This design was run with a modified .lib file in place of the original IHP SG13G2 PDK's. Gate delays, capacitances and power were changed (see the excerpt below), so these are not the results of the original IHP SG13G2. The PDK's .lef, .gds and wire RC files are unchanged.

## config.mk

```make
export PLATFORM = ihp-sg13g2
export DESIGN_NAME = control_unit
export DESIGN_NICKNAME = d
export VERILOG_FILES = /design/src/rtl/control_unit.sv
export SDC_FILE = /design/constraint.sdc
export NUM_CORES = 1
export LEC_CHECK = 0
export ABC_AREA = 1
export BUFFER_PORTS_ARGS = -buffer_cell sg13g2_buf_2
export CAP_MARGIN = 5
export CORE_ASPECT_RATIO = 1.5
export CORE_MARGIN = 22
export CORE_UTILIZATION = 50
export CTS_BUF_LIST = sg13g2_buf_2
export CTS_CLUSTER_DIAMETER = 150
export CTS_CLUSTER_SIZE = 5
export DETAILED_ROUTE_END_ITERATION = 12
export LIB_FILES = /design/modified/sg13g2_stdcell_typ_1p20V_25C.lib
export PLACE_DENSITY = 0.78
export SLEW_MARGIN = 10
export SYNTH_ARGS = -nofsm -noshare
export SYNTH_HDL_FRONTEND = slang
export SYNTH_SLANG_ARGS = --single-unit
```

## constraint.sdc

```tcl
create_clock -name clk -period 1.1 [get_ports clk]
set_input_delay 0.33 -clock clk [delete_from_list [all_inputs] [get_ports clk]]
set_output_delay 0.33 -clock clk [all_outputs]
set_load 0.01 [all_outputs]
```

## src/rtl/control_unit.sv

```systemverilog
// Multi-cycle FETCH/DECODE/EXEC sequencer for the OrgaSmall core.
// Owns the program counter and the retired-instruction counter, strobes
// instruction-register load, register-file write and flags write once per
// instruction, and stops the core on HLT or an unrecognised opcode.
module control_unit #(
    parameter int ADDR_SIZE   = 8,
    parameter int OPCODE_BITS = 5,
    parameter int COUNT_BITS  = 16
) (
    input  logic                   clk,
    input  logic                   rst_n,
    output logic                   imem_req,
    output logic [ADDR_SIZE-1:0]   imem_addr,
    input  logic                   imem_ack,
    output logic                   ir_load,
    input  logic [OPCODE_BITS-1:0] opcode,
    input  logic [ADDR_SIZE-1:0]   imm,
    input  logic                   flag_c,
    input  logic                   flag_z,
    input  logic                   flag_n,
    output logic                   reg_we,
    output logic                   wb_sel_imm,
    output logic                   flags_we,
    output logic [ADDR_SIZE-1:0]   pc,
    output logic                   halted,
    output logic                   illegal,
    output logic [COUNT_BITS-1:0]  inst_count
);

    localparam logic [OPCODE_BITS-1:0] OP_ADD = OPCODE_BITS'(5'h01);
    localparam logic [OPCODE_BITS-1:0] OP_ADC = OPCODE_BITS'(5'h02);
    localparam logic [OPCODE_BITS-1:0] OP_SUB = OPCODE_BITS'(5'h03);
    localparam logic [OPCODE_BITS-1:0] OP_AND = OPCODE_BITS'(5'h04);
    localparam logic [OPCODE_BITS-1:0] OP_OR  = OPCODE_BITS'(5'h05);
    localparam logic [OPCODE_BITS-1:0] OP_XOR = OPCODE_BITS'(5'h06);
    localparam logic [OPCODE_BITS-1:0] OP_CMP = OPCODE_BITS'(5'h07);
    localparam logic [OPCODE_BITS-1:0] OP_MOV = OPCODE_BITS'(5'h08);
    localparam logic [OPCODE_BITS-1:0] OP_SET = OPCODE_BITS'(5'h10);
    localparam logic [OPCODE_BITS-1:0] OP_JMP = OPCODE_BITS'(5'h14);
    localparam logic [OPCODE_BITS-1:0] OP_JC  = OPCODE_BITS'(5'h15);
    localparam logic [OPCODE_BITS-1:0] OP_JZ  = OPCODE_BITS'(5'h16);
    localparam logic [OPCODE_BITS-1:0] OP_JN  = OPCODE_BITS'(5'h17);
    localparam logic [OPCODE_BITS-1:0] OP_HLT = OPCODE_BITS'(5'h1F);

    localparam logic [COUNT_BITS-1:0] COUNT_MAX = {COUNT_BITS{1'b1}};

    typedef enum logic [2:0] {
        S_IDLE,
        S_FETCH,
        S_DECODE,
        S_EXEC,
        S_HALT,
        S_ILLEGAL
    } state_t;

    state_t                  state_q, state_d;
    logic [ADDR_SIZE-1:0]    pc_q, pc_d;
    logic [COUNT_BITS-1:0]   count_q, count_d;

    logic dec_valid;
    logic dec_reg_we;
    logic dec_flags_we;
    logic dec_wb_imm;
    logic dec_taken;

    // Opcode classification and per-opcode strobe/jump decode (flags sampled live)
    always_comb begin
        dec_valid    = 1'b1;
        dec_reg_we   = 1'b0;
        dec_flags_we = 1'b0;
        dec_wb_imm   = 1'b0;
        dec_taken    = 1'b0;
        case (opcode)
            OP_ADD, OP_ADC, OP_SUB, OP_AND, OP_OR, OP_XOR: begin
                dec_reg_we   = 1'b1;
                dec_flags_we = 1'b1;
            end
            OP_CMP: dec_flags_we = 1'b1;
            OP_MOV: dec_reg_we   = 1'b1;
            OP_SET: begin
                dec_reg_we = 1'b1;
                dec_wb_imm = 1'b1;
            end
            OP_JMP: dec_taken = 1'b1;
            OP_JC:  dec_taken = flag_c;
            OP_JZ:  dec_taken = flag_z;
            OP_JN:  dec_taken = flag_n;
            default: dec_valid = 1'b0;
        endcase
    end

    // State, pc and retired-count registers; reset wins in every state
    always_ff @(posedge clk or negedge rst_n) begin
        if (!rst_n) begin
            state_q <= S_IDLE;
            pc_q    <= '0;
            count_q <= '0;
        end else begin
            state_q <= state_d;
            pc_q    <= pc_d;
            count_q <= count_d;
        end
    end

    // Next-state logic; pc and count only move at the end of EXEC
    always_comb begin
        state_d = state_q;
        pc_d    = pc_q;
        count_d = count_q;
        case (state_q)
            S_IDLE:   state_d = S_FETCH;
            S_FETCH:  if (imem_ack) state_d = S_DECODE;
            S_DECODE: begin
                if (dec_valid)            state_d = S_EXEC;
                else if (opcode == OP_HLT) state_d = S_HALT;
                else                      state_d = S_ILLEGAL;
            end
            S_EXEC: begin
                state_d = S_FETCH;
                pc_d    = dec_taken ? imm : pc_q + ADDR_SIZE'(1);
                if (count_q != COUNT_MAX) count_d = count_q + COUNT_BITS'(1);
            end
            S_HALT:    state_d = S_HALT;
            S_ILLEGAL: state_d = S_ILLEGAL;
            default:   state_d = S_IDLE;
        endcase
    end

    // Outputs from registered state; EXEC strobes gated by the opcode decode
    always_comb begin
        imem_req   = (state_q == S_FETCH);
        ir_load    = (state_q == S_FETCH) && imem_ack;
        reg_we     = (state_q == S_EXEC) && dec_reg_we;
        flags_we   = (state_q == S_EXEC) && dec_flags_we;
        wb_sel_imm = (state_q == S_EXEC) && dec_wb_imm;
        halted     = (state_q == S_HALT) || (state_q == S_ILLEGAL);
        illegal    = (state_q == S_ILLEGAL);
    end

    assign imem_addr  = pc_q;
    assign pc         = pc_q;
    assign inst_count = count_q;

endmodule
```

## ihp-sg13g2_excerpts/config.mk

```make
# From ihp-sg13g2/config.mk (excerpt)
# The design's config.mk overrides what is set with ?=.
export DONT_USE_CELLS += \
sg13g2_lgcp_1 \
sg13g2_sighold \
sg13g2_slgcp_1 \
sg13g2_dfrbp_2
export CORE_MARGIN ?= 17.5
export PLACE_DENSITY ?= 0.65
export MIN_ROUTING_LAYER    ?= Metal2
export MAX_ROUTING_LAYER    ?= Metal5
```

## ihp-sg13g2_excerpts/tech.lef

```lef
# From ihp-sg13g2/lef/sg13g2_tech.lef (excerpt)
LAYER Metal1
  TYPE ROUTING ;
  DIRECTION HORIZONTAL ;
  PITCH 0.42 ;
  WIDTH 0.16 ;
END Metal1
LAYER Metal2
  TYPE ROUTING ;
  DIRECTION VERTICAL ;
  PITCH 0.48 ;
  WIDTH 0.20 ;
END Metal2
LAYER Metal3
  TYPE ROUTING ;
  DIRECTION HORIZONTAL ;
  PITCH 0.42 ;
  WIDTH 0.20 ;
END Metal3
LAYER Metal4
  TYPE ROUTING ;
  DIRECTION VERTICAL ;
  PITCH 0.48 ;
  WIDTH 0.20 ;
END Metal4
LAYER Metal5
  TYPE ROUTING ;
  DIRECTION HORIZONTAL ;
  PITCH 0.42 ;
  WIDTH 0.20 ;
END Metal5
# From ihp-sg13g2/lef/sg13g2_stdcell.lef (excerpt)
SITE CoreSite
  CLASS CORE ;
  SIZE 0.48 BY 3.78 ;
END CoreSite
```

## ihp-sg13g2_excerpts/setRC.tcl

```tcl
# From ihp-sg13g2/setRC.tcl (excerpt)
# kohm/um and pF/um, for estimates until the routed wires are extracted.
set_layer_rc -layer Metal2 -resistance 2.53519E-03 -capacitance 1.69121E-04
set_layer_rc -layer Metal3 -resistance 1.54329E-03 -capacitance 1.82832E-04
set_layer_rc -layer Metal4 -resistance 6.31424E-04 -capacitance 1.66454E-04
set_layer_rc -layer Metal5 -resistance 6.84051E-04 -capacitance 8.57431E-05
set_wire_rc -signal -resistance 2.07259E-03 -capacitance 1.73072E-04
set_wire_rc -clock -resistance 2.48603E-03 -capacitance 1.44812E-04
```

## ihp-sg13g2_excerpts/modified/cells.lib

```liberty
/* modified .lib (not the original values) */
/* Excerpt of the modified library that the flow read. It holds, for a selection of cell families,
   the type with the most instances after synthesis of run 1. It also covers part of the worst setup
   path after synthesis of run 1. Some of that path's arcs have their delay table, with only the
   index points near the path's slews and loads. Further tables are examples, with their first few
   index points only. Everything else is left out. */
/* /design/modified/sg13g2_stdcell_typ_1p20V_25C.lib (modified) */
library (sg13g2_stdcell_typ_1p20V_25C) {
  delay_model : table_lookup;
  capacitive_load_unit (1,pf);
  leakage_power_unit : "1pW";
  time_unit : "1ns";
  voltage_unit : "1V";
  input_threshold_pct_fall : 50;
  input_threshold_pct_rise : 50;
  nom_voltage : 1.2;
  output_threshold_pct_fall : 50;
  output_threshold_pct_rise : 50;
  slew_lower_threshold_pct_fall : 20;
  slew_lower_threshold_pct_rise : 20;
  slew_upper_threshold_pct_fall : 80;
  slew_upper_threshold_pct_rise : 80;
  power_lut_template (POWER_7x7ds1) {
    variable_1 : input_transition_time;
    variable_2 : total_output_net_capacitance;
  }
  lu_table_template (TIMING_DELAY_7x7ds1) {
    variable_1 : input_net_transition;
    variable_2 : total_output_net_capacitance;
  }
  power_lut_template (passive_POWER_7x1ds1) {
    variable_1 : input_transition_time;
  }
  cell (sg13g2_a21oi_1) {
    area : 9.072;
    cell_leakage_power : 123.635;
    pin (Y) {
      direction : "output";
      function : "!((A1*A2)+B1)";
      timing () {
        related_pin : "A2";
        timing_sense : negative_unate;
        timing_type : combinational;
        cell_fall (TIMING_DELAY_7x7ds1) {
          index_1 ("0.0186, 0.0966, 0.174");
          index_2 ("0.001, 0.0234, 0.039");
          values ( \
            "0.0244868, 0.0774161, 0.113262", \
            "0.0406141, 0.0983265, 0.134469", \
            "0.0512153, 0.116437, 0.154035" \
          );
        }
      }
      internal_power () {
        related_pin : "B1";
        rise_power (POWER_7x7ds1) {
          index_1 ("0.0186, 0.0966");
          index_2 ("0.001, 0.0234");
          values ( \
            "0.00313079, 0.00375545", \
            "0.0030478, 0.00340801" \
          );
        }
      }
    }
    pin (A1) {
      direction : "input";
      capacitance : 0.00217002;
    }
    pin (A2) {
      direction : "input";
      capacitance : 0.00219563;
    }
    pin (B1) {
      direction : "input";
      capacitance : 0.00207237;
    }
  }
  cell (sg13g2_and2_1) {
    area : 9.072;
    cell_leakage_power : 137.61;
    pin (X) {
      direction : "output";
      function : "(A*B)";
      timing () {
        related_pin : "A";
        timing_sense : positive_unate;
        timing_type : combinational;
        cell_rise (TIMING_DELAY_7x7ds1) {
          index_1 ("0.0186, 0.0966, 0.174");
          index_2 ("0.001, 0.0234");
          values ( \
            "0.0358006, 0.0729443", \
            "0.0531831, 0.0908523", \
            "0.0645899, 0.102705" \
          );
        }
      }
    }
    pin (A) {
      direction : "input";
      capacitance : 0.00239001;
    }
    pin (B) {
      direction : "input";
      capacitance : 0.00238395;
    }
  }
  cell (sg13g2_buf_1) {
    area : 7.2576;
    cell_leakage_power : 162.166;
    pin (X) {
      direction : "output";
      function : "A";
      timing () {
        related_pin : "A";
        timing_sense : positive_unate;
        timing_type : combinational;
        cell_rise (TIMING_DELAY_7x7ds1) {
          index_1 ("0.0186, 0.0966, 0.174");
          index_2 ("0.001, 0.0234");
          values ( \
            "0.0313116, 0.0726485", \
            "0.0522738, 0.0940136", \
            "0.0653864, 0.107591" \
          );
        }
      }
    }
    pin (A) {
      direction : "input";
      capacitance : 0.00199178;
    }
  }
  cell (sg13g2_dfrbpq_1) {
    area : 48.9888;
    cell_leakage_power : 617.724;
    pin (Q) {
      direction : "output";
      function : "IQ";
      timing () {
        related_pin : "CLK";
        timing_sense : non_unate;
        timing_type : rising_edge;
        cell_rise (TIMING_DELAY_7x7ds1) {
          index_1 ("0.0186, 0.0966, 0.174");
          index_2 ("0.001, 0.0234");
          values ( \
            "0.0890978, 0.126287", \
            "0.110513, 0.14803", \
            "0.125145, 0.162593" \
          );
        }
      }
    }
    pin (CLK) {
      direction : "input";
      capacitance : 0.00191108;
      internal_power () {
        rise_power (passive_POWER_7x1ds1) {
          index_1 ("0.0186, 0.0966");
          values ( \
            "0.0142504, 0.013752" \
          );
        }
      }
    }
    pin (D) {
      direction : "input";
      capacitance : 0.000979538;
    }
    pin (RESET_B) {
      direction : "input";
      capacitance : 0.0035098;
    }
    ff (IQ,IQN) {
      clear : "RESET_B'";
      clocked_on : "CLK";
      next_state : "D";
    }
  }
  cell (sg13g2_inv_1) {
    area : 5.4432;
    cell_leakage_power : 59.853;
    pin (Y) {
      direction : "output";
      function : "!(A)";
      timing () {
        related_pin : "A";
        timing_sense : negative_unate;
        timing_type : combinational;
        cell_fall (TIMING_DELAY_7x7ds1) {
          index_1 ("0.0186, 0.0966, 0.174");
          index_2 ("0.001, 0.0234, 0.039");
          values ( \
            "0.0101407, 0.0367956, 0.0543701", \
            "0.0202389, 0.0601035, 0.0792958", \
            "0.0257075, 0.0774665, 0.100048" \
          );
        }
      }
      internal_power () {
        related_pin : "A";
        rise_power (POWER_7x7ds1) {
          index_1 ("0.0186, 0.0966");
          index_2 ("0.001, 0.0234");
          values ( \
            "0.00136653, 0.00175728", \
            "0.00136613, 0.00153977" \
          );
        }
      }
    }
    pin (A) {
      direction : "input";
      capacitance : 0.00263805;
    }
  }
  cell (sg13g2_nand2_1) {
    area : 7.2576;
    cell_leakage_power : 109.682;
    pin (Y) {
      direction : "output";
      function : "!(A*B)";
      timing () {
        related_pin : "A";
        timing_sense : negative_unate;
        timing_type : combinational;
        cell_rise (TIMING_DELAY_7x7ds1) {
          index_1 ("0.0186, 0.0966");
          index_2 ("0.001, 0.0234, 0.039");
          values ( \
            "0.0218093, 0.0833859, 0.124892", \
            "0.0419574, 0.124332, 0.167319" \
          );
        }
      }
    }
    pin (A) {
      direction : "input";
      capacitance : 0.00271277;
    }
    pin (B) {
      direction : "input";
      capacitance : 0.00279943;
    }
  }
  cell (sg13g2_nor2_1) {
    area : 7.2576;
    cell_leakage_power : 98.679;
    pin (Y) {
      direction : "output";
      function : "!(A+B)";
      timing () {
        related_pin : "B";
        timing_sense : negative_unate;
        timing_type : combinational;
        cell_rise (TIMING_DELAY_7x7ds1) {
          index_1 ("0.0186, 0.0966");
          index_2 ("0.001, 0.0234");
          values ( \
            "0.0290638, 0.137665", \
            "0.047821, 0.166614" \
          );
        }
      }
    }
    pin (A) {
      direction : "input";
      capacitance : 0.0022197;
    }
    pin (B) {
      direction : "input";
      capacitance : 0.00213091;
    }
  }
  cell (sg13g2_nor3_1) {
    area : 9.072;
    pin (Y) {
      direction : "output";
      function : "!(A+B+C)";
      timing () {
        related_pin : "B";
        timing_sense : negative_unate;
        timing_type : combinational;
        cell_rise (TIMING_DELAY_7x7ds1) {
          index_1 ("0.0186, 0.0966");
          index_2 ("0.001, 0.0234");
          values ( \
            "0.0584896, 0.221535", \
            "0.079116, 0.245093" \
          );
        }
      }
      timing () {
        related_pin : "C";
        timing_sense : negative_unate;
        timing_type : combinational;
        cell_fall (TIMING_DELAY_7x7ds1) {
          index_1 ("0.0186, 0.0966");
          index_2 ("0.001, 0.0234, 0.039");
          values ( \
            "0.0195686, 0.0601117, 0.0873398", \
            "0.0388872, 0.0979433, 0.127655" \
          );
        }
      }
    }
    pin (A) {
      direction : "input";
      capacitance : 0.00219802;
    }
    pin (B) {
      direction : "input";
      capacitance : 0.00220625;
    }
    pin (C) {
      direction : "input";
      capacitance : 0.00211609;
    }
  }
  cell (sg13g2_o21ai_1) {
    area : 9.072;
    cell_leakage_power : 112.71;
    pin (Y) {
      direction : "output";
      function : "!((A1+A2)*B1)";
      timing () {
        related_pin : "A1";
        timing_sense : negative_unate;
        timing_type : combinational;
        cell_rise (TIMING_DELAY_7x7ds1) {
          index_1 ("0.0186, 0.0966, 0.174");
          index_2 ("0.001, 0.0234");
          values ( \
            "0.0621626, 0.207973", \
            "0.0886739, 0.23811", \
            "0.105912, 0.263901" \
          );
        }
      }
    }
    pin (A1) {
      direction : "input";
      capacitance : 0.00293325;
    }
    pin (A2) {
      direction : "input";
      capacitance : 0.00290632;
    }
    pin (B1) {
      direction : "input";
      capacitance : 0.00279238;
    }
  }
  cell (sg13g2_xnor2_1) {
    area : 14.5152;
    cell_leakage_power : 266.831;
    pin (Y) {
      direction : "output";
      function : "!(A^B)";
      timing () {
        related_pin : "A";
        timing_sense : non_unate;
        timing_type : combinational;
        cell_rise (TIMING_DELAY_7x7ds1) {
          index_1 ("0.0186, 0.0966");
          index_2 ("0.001, 0.0234");
          values ( \
            "0.0380773, 0.13049", \
            "0.0573565, 0.153008" \
          );
        }
      }
    }
    pin (A) {
      direction : "input";
      capacitance : 0.00483474;
    }
    pin (B) {
      direction : "input";
      capacitance : 0.00437595;
    }
  }
}
```

(results with the modified .lib)
**The excerpt's cells in the synthesized netlist of run 1**

Cells by type:

| cell type | count | area of all instances (um2) |
|---|---|---|
| inv_1 | 57 | 310.3 |
| a21oi_1 | 40 | 362.9 |
| dfrbpq_1 | 27 | 1322.7 |
| nor2_1 | 21 | 152.4 |
| xnor2_1 | 11 | 159.7 |
| buf_1 | 10 | 72.6 |
| nand2_1 | 9 | 65.3 |
| and2_1 | 7 | 63.5 |
| nor3_1 | 7 | 63.5 |
| o21ai_1 | 3 | 27.2 |
| other types (13) | 34 | 442.5 |
| total | 226 | 3042.5 |

**Cell delays on the worst setup path before layout of run 1**

No wires, ideal clock.

- Kind: input-to-output
- Arrival at the input port: 0.3300 ns

Arc by arc:

| cell type | pins | transitions | slew at the input (ns) | output load (pF) | arc delay (ns) |
|---|---|---|---|---|---|
| inv_1 | A -> Y | rise -> fall | 0.0000 | 0.0021 | 0.0089 |
| nor2_1 | B -> Y | fall -> rise | 0.0051 | 0.0077 | 0.0576 |
| a21oi_1 | A2 -> Y | rise -> fall | 0.0649 | 0.0022 | 0.0371 |
| nor3_1 | B -> Y | fall -> rise | 0.0218 | 0.0022 | 0.0679 |
| nor3_1 | C -> Y | rise -> fall | 0.0555 | 0.0037 | 0.0347 |
| nor2_1 | B -> Y | fall -> rise | 0.0323 | 0.0100 | 0.0767 |

- Arrival: 0.6128 ns
- Data required time: 0.7700 ns
- Slack: 0.1572 ns

(results with the modified .lib)
==> impl_metrics.ini, run 1 <==
[grt]
grt_max_degree = 9
grt_pass1_vias = 1495
grt_pass1_wl_mm = 9.151
grt_use_total_pct = 5.592
grt-ovfl-total = 0
antenna_found_initial = 0

[floorplanning]
io_pins = 58
start_util_pct = 50.82
num_rows = 25
dieWidth_um = 107.7
dieArea_um2 = 15030
core_area_um2 = 5988
tapCellCount = 0
die_y_um = 139.5

[cts]
cts.clk_slew.worst_paths_ns = 0.03
htree_num_levels = 2
clock_path_buffers = 2
cts_tree = built
numClockSinks = 27
cts_made_buffers = 5
postCtsSetupBuffers = 0
cts_root_buf = buf_2
clk_latency_ns = 0.12

[setup_path]
crit_arrival_ns = 0.71
crit_slowest_cell = nor3_1
start_kind = primary input
r2r-end = inst_count[7]
reg2reg_from = inst_count[0]
cp_cell_sequence = buf_2 -> nor2_2 -> inv_1 -> a21oi_1 -> nor3_1 -> nor3_1 -> nor2_1 -> buf_2
cp_top_family = simple AND/OR/NAND/NOR gates
required_ns = 0.77
cp-end-kind = primary output
cpPeakStageDelay_ns = 0.09
rrSetupSlack_ns = 0.15
path_max_fanout = 4
r2r_cells = 10
worst-path-buf-inv = 3
worstSetupPathType = in -> out

[status]
outcome = finished clean

[sta]
finalClockSkew_ns = 0.003539
drv_fanout = 0
period_minus_slack_ns = 1.039
finalSetupTns_ns = 0
fin_crit_sh_pct = 94.44
hold_viol_final = 0
slew_violations = 0
rsz0062_at_grt = false
fmax_mhz = 962.6
worstMarginPinSlew_ns = 0.2058
timing.hold.ws_ns = 0.1524
setup_viol = 0
worst_slack_ns = 0.06118
relSlewSlack_pct = 91.79

[power]
power_leakage_uw = 0.1989
seqPwrFrac_pct = 56.8
internal_power_uw = 3373
power.share.switching_pct = 26.31
power_density_nw_per_um2 = 1273
switchingPower_uw = 1204
comb_power_share_pct = 37.1
ir_worst_vdd_uv = 13050
power.share.clock_pct = 6.1

[placement]
gp_congestion = 0.5042
port_buffers = 57
post_dp_cell_area_um2 = 3527
preCtsSetupSlack_ns = 0.03684
dp_hpwl_mm = 5.082

[drt]
wl_mm = 5.957
antenna_left = 0
wl_metal2_mm = 3.400
drc = 0
route.metal3.wl_mm = 2.393
vias = 1496
drt_pass1_iterations = 4
wl_metal4_um = 163
wl_per_cell_um = 20.61
viasPerCell = 5.176
drt-initial-drc-count = 100

[cells_and_area]
final_nets = 309
area_growth_pct = 18.19
final_cell_area_um2 = 3596
drive_gt1_share_pct = 27.68
antennaDiodeCount = 0
utilization_pct = 60.06

[synth]
ys_types = 23
syn_area_um2 = 3043
syn_area_per_cell_um2 = 13.46
synth_nets = 245
synth.area.top_cells = dfrbpq_1, a21oi_1, inv_1, a21oi_2, xnor2_1
synth_top_area_cell = dfrbpq_1
synth_cells = 226
synth_top_area_share_pct = 43.47
ys_seq_area_share_pct = 43.47
synth_seq_cells = 27
synth_warnings = 1

[min_path]
min_to = inst_count[15]
min_from = inst_count[15]
hp-class = reg -> reg
worstHoldPathCells = 2

[job]
drv_cap = 0
how the worst max path moves through the flow:
stage / from / end / slack (ns) / cells past startpoint
floorplan: opcode[2] / reg_we / 0.16 / 6
CTS: opcode[0] / reg_we / 0.04 / 7
finish: opcode[0] / reg_we / 0.06 / 8
detailed placement: opcode[0] / reg_we / 0.04 / 7
global route: opcode[3] / reg_we / 0.01 / 8
global placement: opcode[0] / reg_we / 0.06 / 7
worst reg2reg max path, stage delays in order (launching register included):
cell and delay [ns]:
dfrbpq_1 0.13, and3_2 0.09, and4_1 0.10, and3_1 0.08, and3_1 0.07, and3_1 0.08, and3_1 0.07, a21oi_2 0.04
nor2_2 0.08, buf_1 0.11, a21oi_2 0.04
timing repair:
item                                    CTS  global route
gates resized for setup                   0             3
endpoints found under the setup margin    0             1
hold buffers                              0             0
through the flow:
| stage | instances | power, uW |
|---|---|---|
| 2_1_floorplan | 226 | 3732 |
| 6_report | 289 | 4577 |
| 3_3_place_gp | 283 | 4297 |
| 3_5_place_dp | 283 | 4345 |
| 5_1_grt | 289 | 4845 |
| 4_1_cts | 289 | 4630 |
synth_stat cells:
cell type / instances
a21o_1: 1
a21oi_1: 40
a21oi_2: 11
a22oi_1: 6
and2_1: 7
and3_1: 4
and3_2: 1
and4_1: 1
buf_1: 10
buf_8: 2
dfrbpq_1: 27
inv_1: 57
inv_2: 1
nand2_1: 9
nand2b_1: 1
nor2_1: 21
nor2_2: 1
nor2b_1: 3
nor3_1: 7
nor4_1: 1
o21ai_1: 3
xnor2_1: 11
xor2_1: 1
layer usage:
metal	GRT usage, %	up-vias	part of all wire (%)
Metal4	0.1280	0	2.7
Metal2	15.27	616	57
Metal1	-	848	-
Metal5	0	-	0
Metal3	7.793	32	40
flip-flops by register name, summed over array words and instances (netlist names):
signal / count
inst_count: 16
imem_addr: 8
state_q: 3
layout by cell type (no fill, tap or decap):
cell      Yosys  final
a21o_1        1      1
a21oi_1      40     40
a21oi_2      11     11
a22oi_1       6      6
and2_1        7      7
and3_1        4      4
and3_2        1      1
and4_1        1      1
buf_1        10     12
buf_2         0     63
dfrbpq_1     27     27
inv_1        57     57
inv_2         1      1
nand2_1       9      9
nand2b_1      1      1
nor2_1       21     19
nor2_2        1      3
nor2b_1       3      3
nor3_1        7      6
nor3_2        0      1
nor4_1        1      1
o21ai_1       3      3
xnor2_1      11     11
xor2_1        1      1
final cells by class:
type                    count  area (um2)
fillers                   348        2391
flip-flops and latches     27        1323
multi-input cells         129        1297
repair buffers             69       604.2
inverters                  58       317.5
clock buffers               6       54.43
kinds of logic (layout without fill, tap and decap cells):
group | after synthesis | in the layout | synth area share (%)
AOI/OAI and AO/OA | 61 | 61 | 20.63
and+or+nand+nor | 56 | 56 | 15.80
DFF | 27 | 27 | 43.47
xor gates and xnor gates | 12 | 12 | 5.725
buffers and inverters | 70 | 133 | 14.37
power by group through the flow:
stage	combinational, uW	clock, uW	sequential, uW
6_report	1700	277	2600
5_1_grt	1880	326	2640
4_1_cts	1730	293	2600
3_5_place_dp	1720	0	2620
3_3_place_gp	1680	0	2620
2_1_floorplan	1080	0	2660
Power figures use the tool's default switching activity.
==> run 2: changes to the inputs <==
Settings changed: GPL_TIMING_DRIVEN set to 0.
(results with the modified .lib)
==> run 2 against run 1 <==
Effect of this change: wire length increased by 4.4%; final cell count increased by 3.1%; final area increased by 2.8%; first-iteration DRC count decreased by 15%; clock-buffer cell count unchanged; maximum frequency decreased by 0.67%; critical endpoint unchanged; global-route usage increased by 0.42 points.
==> impl_metrics.ini, run 2 (synthesized netlist as in run 1, its figures left out) <==
[drt]
antenna_left = 0
drt_pass1_iterations = 4
vias = 1558
drt-initial-drc-count = 85
viasPerCell = 5.228
drc = 0
wl_per_cell_um = 20.87
wl_mm = 6.218

[sta]
drv_fanout = 0
rsz0062_at_grt = false
worstMarginPinSlew_ns = 0.1169
fin_crit_sh_pct = 95.08
period_minus_slack_ns = 1.046
fmax_mhz = 956.1
finalSetupTns_ns = 0
relSlewSlack_pct = 95.34
setup_viol = 0
finalClockSkew_ns = 0.004294
hold_viol_final = 0
slew_violations = 0

[setup_path]
cp-end-kind = primary output
r2r-end = inst_count[6]
reg2reg_from = inst_count[0]
r2r_cells = 11
crit_arrival_ns = 0.72
rrSetupSlack_ns = 0.12
crit_slowest_cell = nand2_1
required_ns = 0.77
worstSetupPathType = in -> out
path_max_fanout = 4
cp_cell_sequence = buf_2 -> nand2_1 -> a21oi_1 -> nor3_1 -> nor3_1 -> nor2_1 -> buf_2
start_kind = primary input
cpPeakStageDelay_ns = 0.09

[cts]
cts_resized = 0
htree_num_levels = 2
clock_path_buffers = 2
cts_made_buffers = 5
cts.clk_slew.worst_paths_ns = 0.04
postCtsSetupBuffers = 0
numClockSinks = 27
clk_latency_ns = 0.12
cts_root_buf = buf_2
cts_tree = built
ctsHoldBuffers = 0

[floorplanning]
start_util_pct = 50.82
io_pins = 58
tapCellCount = 0
dieArea_um2 = 15030
num_rows = 25
dieWidth_um = 107.7
core_area_um2 = 5988
die_y_um = 139.5

[job]
drv_cap = 0

[placement]
dpl.cell_count = 292
port_buffers = 57
gp_congestion = 0.5040
dp_hpwl_mm = 5.262

[grt]
grt_pass1_wl_mm = 9.792
grt-ovfl-total = 0
grt_pass1_vias = 1619
antenna_found_initial = 0
grt_use_total_pct = 6.009
grt_max_degree = 9

[min_path]
min_to = inst_count[15]
hp-class = reg -> reg
min_from = inst_count[15]
worstHoldPathCells = 2

[cells_and_area]
layout_commonest_cell = buf_2
largest_reg_flops = 16
drive_gt1_share_pct = 27.85
area_growth_pct = 21.47
final_nets = 318
final_cells = 298
mostFrequentLayoutCells = buf_2, inv_1, a21oi_1
antennaDiodeCount = 0

[power]
power_density_nw_per_um2 = 1286
power_leakage_uw = 0.1915
ir_worst_vdd_uv = 10280

[status]
outcome = finished clean
## run 2: cell types whose count changed in the layout (fill, tap and decap cells not counted)
| cell | previous run | this run |
|---|---|---|
| buf_8 | 0 | 2 |
| buf_1 | 12 | 18 |
| buf_2 | 63 | 64 |
## run 2: critical path: cells and delay by family
| family | cells | cell delay, ns |
|---|---|---|
| AOI/OAI and AO/OA | 1 | 0.05 |
| and+or+nand+nor | 4 | 0.25 |
| buffers and inverters | 2 | 0.09 |
## run 2: worst max-delay path by stage
stage / start / to / slack [ns] / depth (start not counted)
final: opcode[0] / reg_we / 0.05 / 7
after global routing: opcode[0] / reg_we / 0.008 / 7
after CTS: state_q[0] / reg_we / 0.02 / 7
after detailed placement: opcode[0] / reg_we / 0.05 / 7
after global placement: opcode[0] / reg_we / 0.05 / 7
after floorplan: opcode[2] / reg_we / 0.16 / 6
## run 2: per-layer routing
metal   share of wire, %  GRT usage [%]  vias up  wire [um]
Metal5                 0              0        -          0
Metal4               1.3              0        0         79
Metal2                58          15.85      673       3594
Metal3                41          8.920       17       2545
Metal1                 -              -      868          -
## run 2: layout make-up
cell class | count | area (um2)
sequential | 27 | 1323
multi-input combinational | 129 | 1297
timing repair buffer | 66 | 584.2
clock buffer | 6 | 54.43
inverter | 58 | 317.5
fill | 349 | 2292
buffer | 12 | 119.8
## run 2: report_power, final
part           switching (uW)  internal (uW)
Sequential                185           2410
Clock                     167            121
Combinational             895            975
Total                    1250           3510
## run 2: stage by stage
stage / worst slack [ns] / hold slack, ns / total power [uW] / cell area, um2 / util [%]
after floorplan: 0.1572 / 0.1530 / 3732 / 3043 / -
after global placement: 0.05353 / 0.1457 / 4406 / 3560 / 59.45
after detailed placement: 0.04773 / 0.1534 / 4507 / 3625 / 60.55
after CTS: 0.01960 / 0.1613 / 4801 / 3680 / 61.45
after global routing: 0.008058 / 0.1698 / 5067 / 3696 / 61.73
final: 0.05412 / 0.1563 / 4754 / 3696 / 61.73
==> run 3: changes to the inputs <==
Settings changed: ABC_AREA 1 to not set, PLACE_DENSITY 0.78 to 0.79, SETUP_SLACK_MARGIN set to 0.2.
(results with the modified .lib)
==> run 3 against run 2 <==
Effect of this change: the run now ends with negative setup slack unresolved; register-to-register slack improved by 0.10 ns; sequential share of layout area decreased by 2.9 points; sequential cell count unchanged; synthesized cell count fell by 15%; maximum frequency shrank 6.5%; final cell count is 5.0% lower; core utilization increased by 9.9 points; worst setup slack lost 0.072 ns; via count is 6.7% higher; combinational power down 26%; final area increased by 8.8%.
==> impl_metrics.ini, run 3 <==
[status]
outcome = complete, but fails checks
failed_checks = negative setup slack

[sta]
timing.hold.ws_ns = 0.1663
fin_crit_sh_pct = 101.6
drv_fanout = 0
period_minus_slack_ns = 1.118
worst_slack_ns = -0.01807
relSlewSlack_pct = 89.83
hold_viol_final = 0
rsz0062_at_grt = true
setup_viol = 2
fmax_mhz = 894.4
finalSetupTns_ns = -0.03128
worstMarginPinSlew_ns = 0.2550
slew_violations = 0
finalClockSkew_ns = 0.007481

[setup_path]
r2r_cells = 9
reg2reg_from = state_q[1]
cp_num_cells = 11
worstSetupPathType = reg -> out
crit_slowest_cell = dfrbpq_2
worst-path-buf-inv = 9
cpPeakStageDelay_ns = 0.11
cp-end-kind = primary output
crit_arrival_ns = 0.79
crit_top_cell = buf_16
cp-startpoint = state_q[1]
path_max_fanout = 3
cp_cell_sequence = buf_8 -> buf_16 -> nand3b_1 -> buf_2 -> buf_8 -> buf_16 -> buf_16 -> buf_16 -> buf_16 -> nor4_2 -> buf_2
required_ns = 0.77
cp_top_family = buffers and inverters
start_kind = flop

[min_path]
worstHoldPathCells = 1
min_from = inst_count[15]
hp-class = reg -> reg

[drt]
top_layer_used = Metal4
wl_mm = 7.144
route.metal3.wl_mm = 2.749
drt_pass1_iterations = 4
wl_metal2_mm = 4.242
drt-initial-drc-count = 92
wl_per_cell_um = 25.24
wl_metal4_um = 152
antenna_left = 0
drc = 0
vias = 1662
viasPerCell = 5.873

[synth]
synth_cells = 191
ys_types = 29
synth_warnings = 1
synth_nets = 210
syn_area_per_cell_um2 = 15.29
synth.area.top_cells = dfrbpq_1, buf_1, nor2_1, a221oi_1, nand4_1
synth_top_area_share_pct = 45.28
syn_area_um2 = 2921
yosysMostFrequentCell = dfrbpq_1
ys_seq_area_share_pct = 45.28
synth_seq_cells = 27
synthTopCellsByCount = dfrbpq_1, buf_1, nor2_1
synth_top_area_cell = dfrbpq_1
synth_top_flop_cell = dfrbpq_1

[cells_and_area]
regArea_um2 = 1325
final_cell_area_um2 = 4023
mostFrequentLayoutCells = buf_2, buf_1, dfrbpq_1
fillers = 290
multi_input_area_um2 = 1477
final_nets = 303
layout_commonest_cell = buf_2
antennaDiodeCount = 0
drive_gt1_share_pct = 30.74
area_growth_pct = 37.70
largest_reg_flops = 16

[floorplanning]
dieWidth_um = 106.4
num_rows = 24
dieArea_um2 = 14640
die_y_um = 137.6
core_area_um2 = 5617
io_pins = 58
tapCellCount = 0
start_util_pct = 52.00

[power]
power_leakage_uw = 0.1506
ir_worst_vdd_uv = 9396
power_density_nw_per_um2 = 952.9
power.total_uw = 3833

[cts]
cts_tree = built
cts_made_buffers = 5
htree_num_levels = 2
cts_root_buf = buf_2
ctsHoldBuffers = 0
clock_path_buffers = 2
cts.clk_slew.worst_paths_ns = 0.04
clk_latency_ns = 0.12
numClockSinks = 27

[placement]
post_dp_cell_area_um2 = 3554
port_buffers = 56
dp_hpwl_mm = 5.426
gp_congestion = 0.5496

[grt]
grt-ovfl-total = 0
grt_use_total_pct = 6.773
antenna_found_initial = 0
grt_pass1_wl_mm = 10.76
grt_max_degree = 9
grt_pass1_vias = 1597

[job]
drv_cap = 0
==> run 3: through the flow <==
| stage | setup slack (ns) | std cells | util [%] |
|---|---|---|---|
| floorplan | 0.1736 | 191 | - |
| global placement | 0.04937 | 247 | 61.60 |
| detailed placement | -0.1517 | 260 | 63.28 |
| CTS | -0.04527 | 275 | 69.54 |
| global route | -0.06285 | 283 | 71.61 |
| finish | -0.01807 | 283 | 71.61 |
==> run 3: worst reg2reg max path, stage by stage, from the launching register on <==
cell,delay [ns]
dfrbpq_2,0.11
buf_8,0.04
buf_16,0.04
nand3b_1,0.07
buf_2,0.06
buf_8,0.04
buf_1,0.07
nor4_2,0.15
nor2b_2,0.13
mux2_1,0.11
==> run 3: worst paths after layout <==
kind,end,slack [ns]
hold / removal,inst_count[15],0.17
setup / recovery,flags_we,-0.02
setup reg to reg,inst_count[14],0.22
max in group asynchronous,inst_count[12],0.43
hold reg to reg,inst_count[15],0.17
min in group asynchronous,inst_count[7],0.39
==> run 3: power breakdown <==
group	switching, uW	internal, uW
registers	126	2040
clock network	168	121
logic	516	860
total	809	3020
==> run 3: kinds of logic after synthesis <==
logic type	synth area share [%]
compound gates	13.59
flops	45.28
buf+inv	7.081
xor+xnor	3.479
simple gates	28.08
mux	2.485
==> run 3: timing repair <==
| item | 4_1_cts | 5_1_grt |
|---|---|---|
| setup buffers | 9 | 8 |
| gates resized for setup | 24 | 7 |
| pin swaps | 3 | 5 |
| endpoints found under the setup margin | 11 | 12 |
| gates cloned | 0 | 0 |
==> run 3: area by class of cell <==
cell class	instances	area share [%]
Buffer	17	5.458
Clock buffer	6	1.353
Inverter	14	1.894
Multi-Input combinational cell	133	36.72
Sequential cell	27	32.93
Timing Repair Buffer	86	21.65
==> run 3: metal layers <==
layer	vias to the layer above	GRT usage, %
Metal4	0	0
Metal5	-	0
Metal1	878	-
Metal3	34	9.236
Metal2	750	18.92
